File: config.mk
export PLATFORM = ihp-sg13g2
export DESIGN_NAME = switch_ctrl_rep_flat
export DESIGN_NICKNAME = d
export VERILOG_FILES = /design/src/rtl/switch_ctrl_rep_if.sv /design/src/rtl/switch_ctrl_rep.sv /design/src/flat_wrapper.sv
export SDC_FILE = /design/constraint.sdc
export NUM_CORES = 1
export LEC_CHECK = 0
export ABC_AREA = 1
export BUFFER_PORTS_ARGS = -buffer_cell sg13g2_buf_1
export CELL_PAD_IN_SITES_DETAIL_PLACEMENT = 1
export CELL_PAD_IN_SITES_GLOBAL_PLACEMENT = 1
export CORE_ASPECT_RATIO = 1.4
export CORE_MARGIN = 30
export CORE_UTILIZATION = 47
export CTS_CLUSTER_DIAMETER = 40
export CTS_CLUSTER_SIZE = 5
export DETAILED_ROUTE_END_ITERATION = 8
export GPL_TIMING_DRIVEN = 0
export PLACE_DENSITY = 0.94
export SYNTH_ARGS = -nofsm -noshare
export SYNTH_HDL_FRONTEND = slang
export SYNTH_SLANG_ARGS = --single-unit
File: constraint.sdc
create_clock -name CLK -period 1.2 [get_ports CLK]
set_input_delay 0.36 -clock CLK [delete_from_list [all_inputs] [get_ports CLK]]
set_output_delay 0.36 -clock CLK [all_outputs]
set_load 0.1 [all_outputs]
File: src/rtl/switch_ctrl_rep_if.sv
// Switch-controller bus: raw keys and mode selects in, debounced key events out.
interface switch_ctrl_rep_if #(
   parameter int CH_NUM = 4
);
   logic                  CE;
   logic [CH_NUM-1:0]     S_IN;
   logic [2*CH_NUM-1:0]   MODE;
   logic [CH_NUM-1:0]     KEY_EN;
   logic [CH_NUM-1:0]     KEY_UP;
   logic [CH_NUM-1:0]     KEY_TGL;

   modport master (output CE, S_IN, MODE, input KEY_EN, KEY_UP, KEY_TGL);
   modport slave  (input CE, S_IN, MODE, output KEY_EN, KEY_UP, KEY_TGL);
endinterface

File: src/rtl/switch_ctrl_rep.sv
// Multi-channel shift-register key debouncer with a shared sample prescaler,
// per-channel toggle state and single / auto-repeat / delayed auto-repeat events.
module switch_ctrl_rep #(
   parameter int CH_NUM         = 4,
   parameter int BITS_NUM       = 4,
   parameter int PRESC_BITS_NUM = 7,
   parameter int PRESC_MODULO   = 100,
   parameter int REP_BITS_NUM   = 6,
   parameter int REPEAT_DELAY   = 10,
   parameter int REPEAT_PERIOD  = 3
) (
   input  logic               CLK,
   input  logic               CLR_N,
   switch_ctrl_rep_if.slave   bus
);
   typedef enum logic [1:0] {
      MD_SINGLE = 2'b00,
      MD_REPEAT = 2'b01,
      MD_DELAY  = 2'b10
   } mode_t;

   localparam logic [PRESC_BITS_NUM-1:0] LP_PRESC_RLD = PRESC_BITS_NUM'(PRESC_MODULO - 1);
   localparam logic [PRESC_BITS_NUM-1:0] LP_PRESC_ONE = PRESC_BITS_NUM'(1);
   localparam logic [REP_BITS_NUM-1:0]   LP_REP_PER   = REP_BITS_NUM'(REPEAT_PERIOD - 1);
   localparam logic [REP_BITS_NUM-1:0]   LP_REP_DLY   = REP_BITS_NUM'(REPEAT_DELAY - 1);
   localparam logic [REP_BITS_NUM-1:0]   LP_REP_ONE   = REP_BITS_NUM'(1);

   logic [PRESC_BITS_NUM-1:0] r_presc;
   logic                      w_tick;
   logic [CH_NUM-1:0]         w_en;
   logic [CH_NUM-1:0]         w_up;
   logic [CH_NUM-1:0]         w_tgl;

   assign w_tick = bus.CE & (r_presc == '0);

   always_ff @(posedge CLK) begin
      if (!CLR_N)
         r_presc <= LP_PRESC_RLD;
      else if (bus.CE) begin
         if (w_tick)
            r_presc <= LP_PRESC_RLD;
         else
            r_presc <= r_presc - LP_PRESC_ONE;
      end
   end

   for (genvar i = 0; i < CH_NUM; i++) begin : g_ch
      logic [BITS_NUM-1:0]     r_sr;
      logic                    r_en;
      logic                    r_up;
      logic                    r_tgl;
      mode_t                   r_mode;
      logic [REP_BITS_NUM-1:0] r_rep;
      logic [BITS_NUM-1:0]     w_sr_nxt;
      logic                    w_press;
      logic                    w_release;
      mode_t                   w_mode_in;

      assign w_sr_nxt  = {r_sr[BITS_NUM-2:0], bus.S_IN[i]};
      assign w_press   = (&w_sr_nxt) & ~r_en;
      assign w_release = ~(|w_sr_nxt) & r_en;

      // Code 11 is folded into single-pulse mode before it is latched.
      always_comb begin
         w_mode_in = MD_SINGLE;
         case (bus.MODE[2*i +: 2])
            2'b01:   w_mode_in = MD_REPEAT;
            2'b10:   w_mode_in = MD_DELAY;
            default: w_mode_in = MD_SINGLE;
         endcase
      end

      always_ff @(posedge CLK) begin
         if (!CLR_N) begin
            r_sr   <= '0;
            r_en   <= 1'b0;
            r_up   <= 1'b0;
            r_tgl  <= 1'b0;
            r_mode <= MD_SINGLE;
            r_rep  <= '0;
         end else begin
            r_up <= 1'b0;
            if (w_tick) begin
               r_sr <= w_sr_nxt;
               if (w_press) begin
                  r_en   <= 1'b1;
                  r_tgl  <= ~r_tgl;
                  r_up   <= 1'b1;
                  r_mode <= w_mode_in;
                  r_rep  <= (w_mode_in == MD_DELAY) ? LP_REP_DLY : LP_REP_PER;
               end else if (w_release) begin
                  r_en  <= 1'b0;
                  r_rep <= '0;
               end else if (r_en && (r_mode != MD_SINGLE)) begin
                  // Repeats keep firing while a release is still being qualified.
                  if (r_rep == '0) begin
                     r_up  <= 1'b1;
                     r_rep <= LP_REP_PER;
                  end else begin
                     r_rep <= r_rep - LP_REP_ONE;
                  end
               end
            end
         end
      end

      assign w_en[i]  = r_en;
      assign w_up[i]  = r_up;
      assign w_tgl[i] = r_tgl;
   end

   assign bus.KEY_EN  = w_en;
   assign bus.KEY_UP  = w_up;
   assign bus.KEY_TGL = w_tgl;
endmodule

File: src/flat_wrapper.sv
// flat-port wrapper written by rule: the top's interface ports become plain ports
module switch_ctrl_rep_flat 
#(
   parameter int CH_NUM         = 4,
   parameter int BITS_NUM       = 4,
   parameter int PRESC_BITS_NUM = 7,
   parameter int PRESC_MODULO   = 100,
   parameter int REP_BITS_NUM   = 6,
   parameter int REPEAT_DELAY   = 10,
   parameter int REPEAT_PERIOD  = 3
)
  (CLK, CLR_N, bus_CE, bus_S_IN, bus_MODE, bus_KEY_EN, bus_KEY_UP, bus_KEY_TGL);
  switch_ctrl_rep_if #(.CH_NUM(CH_NUM)) bus_i ();
  input  logic CLK;
  input  logic CLR_N;
  input wire logic [$bits(bus_i.CE)-1:0] bus_CE;
  input wire logic [$bits(bus_i.S_IN)-1:0] bus_S_IN;
  input wire logic [$bits(bus_i.MODE)-1:0] bus_MODE;
  output wire logic [$bits(bus_i.KEY_EN)-1:0] bus_KEY_EN;
  output wire logic [$bits(bus_i.KEY_UP)-1:0] bus_KEY_UP;
  output wire logic [$bits(bus_i.KEY_TGL)-1:0] bus_KEY_TGL;
  assign bus_i.CE = bus_CE;
  assign bus_i.S_IN = bus_S_IN;
  assign bus_i.MODE = bus_MODE;
  assign bus_KEY_EN = bus_i.KEY_EN;
  assign bus_KEY_UP = bus_i.KEY_UP;
  assign bus_KEY_TGL = bus_i.KEY_TGL;
  switch_ctrl_rep #(.CH_NUM(CH_NUM), .BITS_NUM(BITS_NUM), .PRESC_BITS_NUM(PRESC_BITS_NUM), .PRESC_MODULO(PRESC_MODULO), .REP_BITS_NUM(REP_BITS_NUM), .REPEAT_DELAY(REPEAT_DELAY), .REPEAT_PERIOD(REPEAT_PERIOD)) u_core (.CLK(CLK), .CLR_N(CLR_N), .bus(bus_i));
endmodule
==> results.tsv <==
metric	value	unit
antenna_found_initial	0	
ant_nets	0	
worstMarginPinSlew	0.316	ns
synth_top_area_share	45.4	%
fmax	709	MHz
path_class	reg -> reg	
synth.avg_cell_area	13.6	sq um
rrSetupSlack	-0.21	ns
dieArea	0.0327	sq mm
fin_skew	0.00491	ns
clock_path_buffers	2	
cp_top_family	simple AND/OR/NAND/NOR gates	
cts-htree-levels	4	
io_pins	27	
min_period	1.41	ns
rsz0062_at_grt	yes	
grt_pass1_vias	3841	
netlist_area	0.00679	sq mm
track_usage	7.48	%
setup.worst_path.end	u_core.r_presc[6]$_SDFFE_PN1P_	
synth_top_area_cell	dfrbpq_1	
ys_ff_latch	63	
ys_seq_area_share	45.4	%
powerDensity	645	mW/mm^2
hold_class	reg -> reg	
areaGrowthSynthToFinish	31.9	%
worstPathCellList	buf_1 > inv_1 > nand2_2 > nor2_1 > nand2_2 > nor2_1 > nand2_2 > nor2_1 > inv_1 > a21o_1	
slowest_stage	dfrbpq_2	
yosys_warnings	1	
slew_headroom	87.4	%
routabilityCongestion	0.500	
die_y	202	microns
gr-total-overflow	0	
diodes	0	
synthCells	500	
slew_viol_final	0	
outcome	complete, but fails checks	
nets	650	
die_w	162	microns
required	1.38	ns
vias_per_cell	6.24	
crit_buf_inv	3	
clk_pin_slew_worst_paths	0.03	ns
yosysMostFrequentCell	nand2_1	
clk-insertion-delay-late	0.30	ns
synth_common_cells	108 x nand2_1, 63 x dfrbpq_1, 60 x nor2_1	
numCtsBuffers	17	
reg2reg_to	u_core.r_presc[6]$_SDFFE_PN1P_	
dp_hpwl	11400	microns
r2r-start	u_core.r_presc[0]$_SDFFE_PN1P_	
critPathLaunchType	flop	
utilization	63.2	%
maxCapViolCount	0	
grt_max_degree	17	
grt_pass1_wl	27100	microns
nWellTaps	0	
drive_above_1_share	26.2	%
drc	0	
clkSinkCount	63	
ir_worst_vdd	0.0106	V
finalSetupViolations	57	
hold_viol	0	
violations	fanout limit, setup timing	
drtPass1Iterations	4	
port_buffers	24	
r2r_cells	10	
start_util	48.0	%
ys_types	29	
worst_hold_slack	0.275	ns
setup_tns	-6.11	ns
coreArea	0.0142	sq mm
worst_slack	-0.211	ns
p_leak	310	nW
critPathCaptureType	flop	
cts_tree	done	
vias	3953	
synthTopCellsByArea	dfrbpq_1 45%, nand2_1 12%, nor2_1 6.4%, inv_1 4.2%, o21ai_1 3.6%	
hold_path.startpoint	u_core.g_ch[2].r_rep[5]$_SDFFE_PN0P_	
drv_fanout	1	
critPathMaxStageDelay	0.19	ns
crit_path_start	u_core.r_presc[0]$_SDFFE_PN1P_	
worstSetupPathDepth	10	
rows	37	
clock-root-buffer	buf_8	
wl_per_cell	31.1	microns
synthFlopType	dfrbpq_1	
cp_max_fo	3	
drt-initial-drc-count	374	
wl	19700	microns
arrival	1.59	ns
finalCritPeriodShare	118	%
## state kept, by name (all words and copies together) (netlist names)
name,cells
u_core.g_ch.r_up,4
u_core.g_ch.r_mode,8
u_core.g_ch.r_tgl,4
u_core.r_presc,7
u_core.g_ch.r_sr,12
u_core.g_ch.r_en,4
u_core.g_ch.r_rep,24
## where the power goes
| part | switching, mW | total (mW) | internal [mW] |
|---|---|---|---|
| Clock | 0.791 | 2.79 | 1.99 |
| Sequential | 0.00462 | 2.84 | 2.84 |
| Combinational | 0.107 | 0.147 | 0.0399 |
| Total | 0.903 | 5.78 | 4.87 |
## final cells by class
cell class              instances  area [sq um]
fillers                       994          5210
multi-input cells             347          3250
flip-flops and latches         63          3100
clock buffers                  17           749
repair buffers                 54           644
tie cells                      63           457
plain buffers                  31           394
inverters                      58           357
clock inverters                 1          5.44
## logic make-up (layout without fill, tap and decap cells)
logic type	Yosys count	after routing	share of synthesized area, %
AO/OA/AOI/OAI	51	51	7.00
XOR/XNOR	8	8	1.71
buffers and inverters	89	161	9.67
flip-flops	63	63	45.4
other	1	63	0.107
AND/OR/NAND/NOR	288	288	36.1
## layout by cell type (no fill, tap or decap), types with 12 or more instances in the layout
master / count
a21oi_1: 16
buf_1: 50
buf_16: 21
dfrbpq_1: 57
inv_1: 53
nand2_1: 76
nand2_2: 51
nand2b_1: 16
nand3_1: 22
nand4_1: 15
nor2_1: 43
nor2_2: 34
nor2b_1: 12
o21ai_1: 27
tiehi: 63
## layer usage
metal	wire length, microns	part of all wire [%]	global-route usage [%]	vias up
Metal3	6660	34	9.67	258
Metal2	11000	56	20.8	1874
Metal4	2040	10	0.801	2
Metal5	36	0.18	0	-
Metal1	-	-	-	1819
## what timing repair did
action                                  4_1_cts  5_1_grt
hold buffers                                  0        0
endpoints found under the setup margin       64       65
gates resized for setup                      79       36
pin swaps                                    17       21
setup buffers                                 8       11
## worst min-delay path by stage
stage / slack [ns] / to / cells after the start
after global placement: 0.26 / u_core.g_ch[2].r_rep[5]$_SDFFE_PN0P_ / 2
after global routing: 0.27 / u_core.g_ch[2].r_sr[0]$_SDFFE_PN0P_ / 3
after CTS: 0.25 / u_core.g_ch[2].r_sr[0]$_SDFFE_PN0P_ / 3
final: 0.27 / u_core.g_ch[2].r_rep[5]$_SDFFE_PN0P_ / 2
after floorplan: 0.25 / u_core.g_ch[0].r_rep[5]$_SDFFE_PN0P_ / 2
after detailed placement: 0.27 / u_core.g_ch[0].r_rep[5]$_SDFFE_PN0P_ / 2
## worst reg2reg max path, stage by stage (launching register included)
cell and delay (ns):
dfrbpq_2 0.19, buf_1 0.08, inv_1 0.05, nand2_2 0.07, nor2_1 0.13, nand2_2 0.10, nor2_1 0.17, nand2_2 0.14
nor2_1 0.14, inv_1 0.10, a21o_1 0.14
## stage by stage
step,instance area [sq um],instances,worst slack [ns],power (mW)
6_report,8960,634,-0.211,5.78
5_1_grt,8960,634,-0.243,5.91
4_1_cts,8710,623,-0.0932,5.75
3_5_place_dp,7500,597,-0.420,2.98
3_3_place_gp,7420,586,-0.169,2.97
2_1_floorplan,7240,562,0.0577,2.94
No activity file was read; power rests on OpenSTA's default activity.
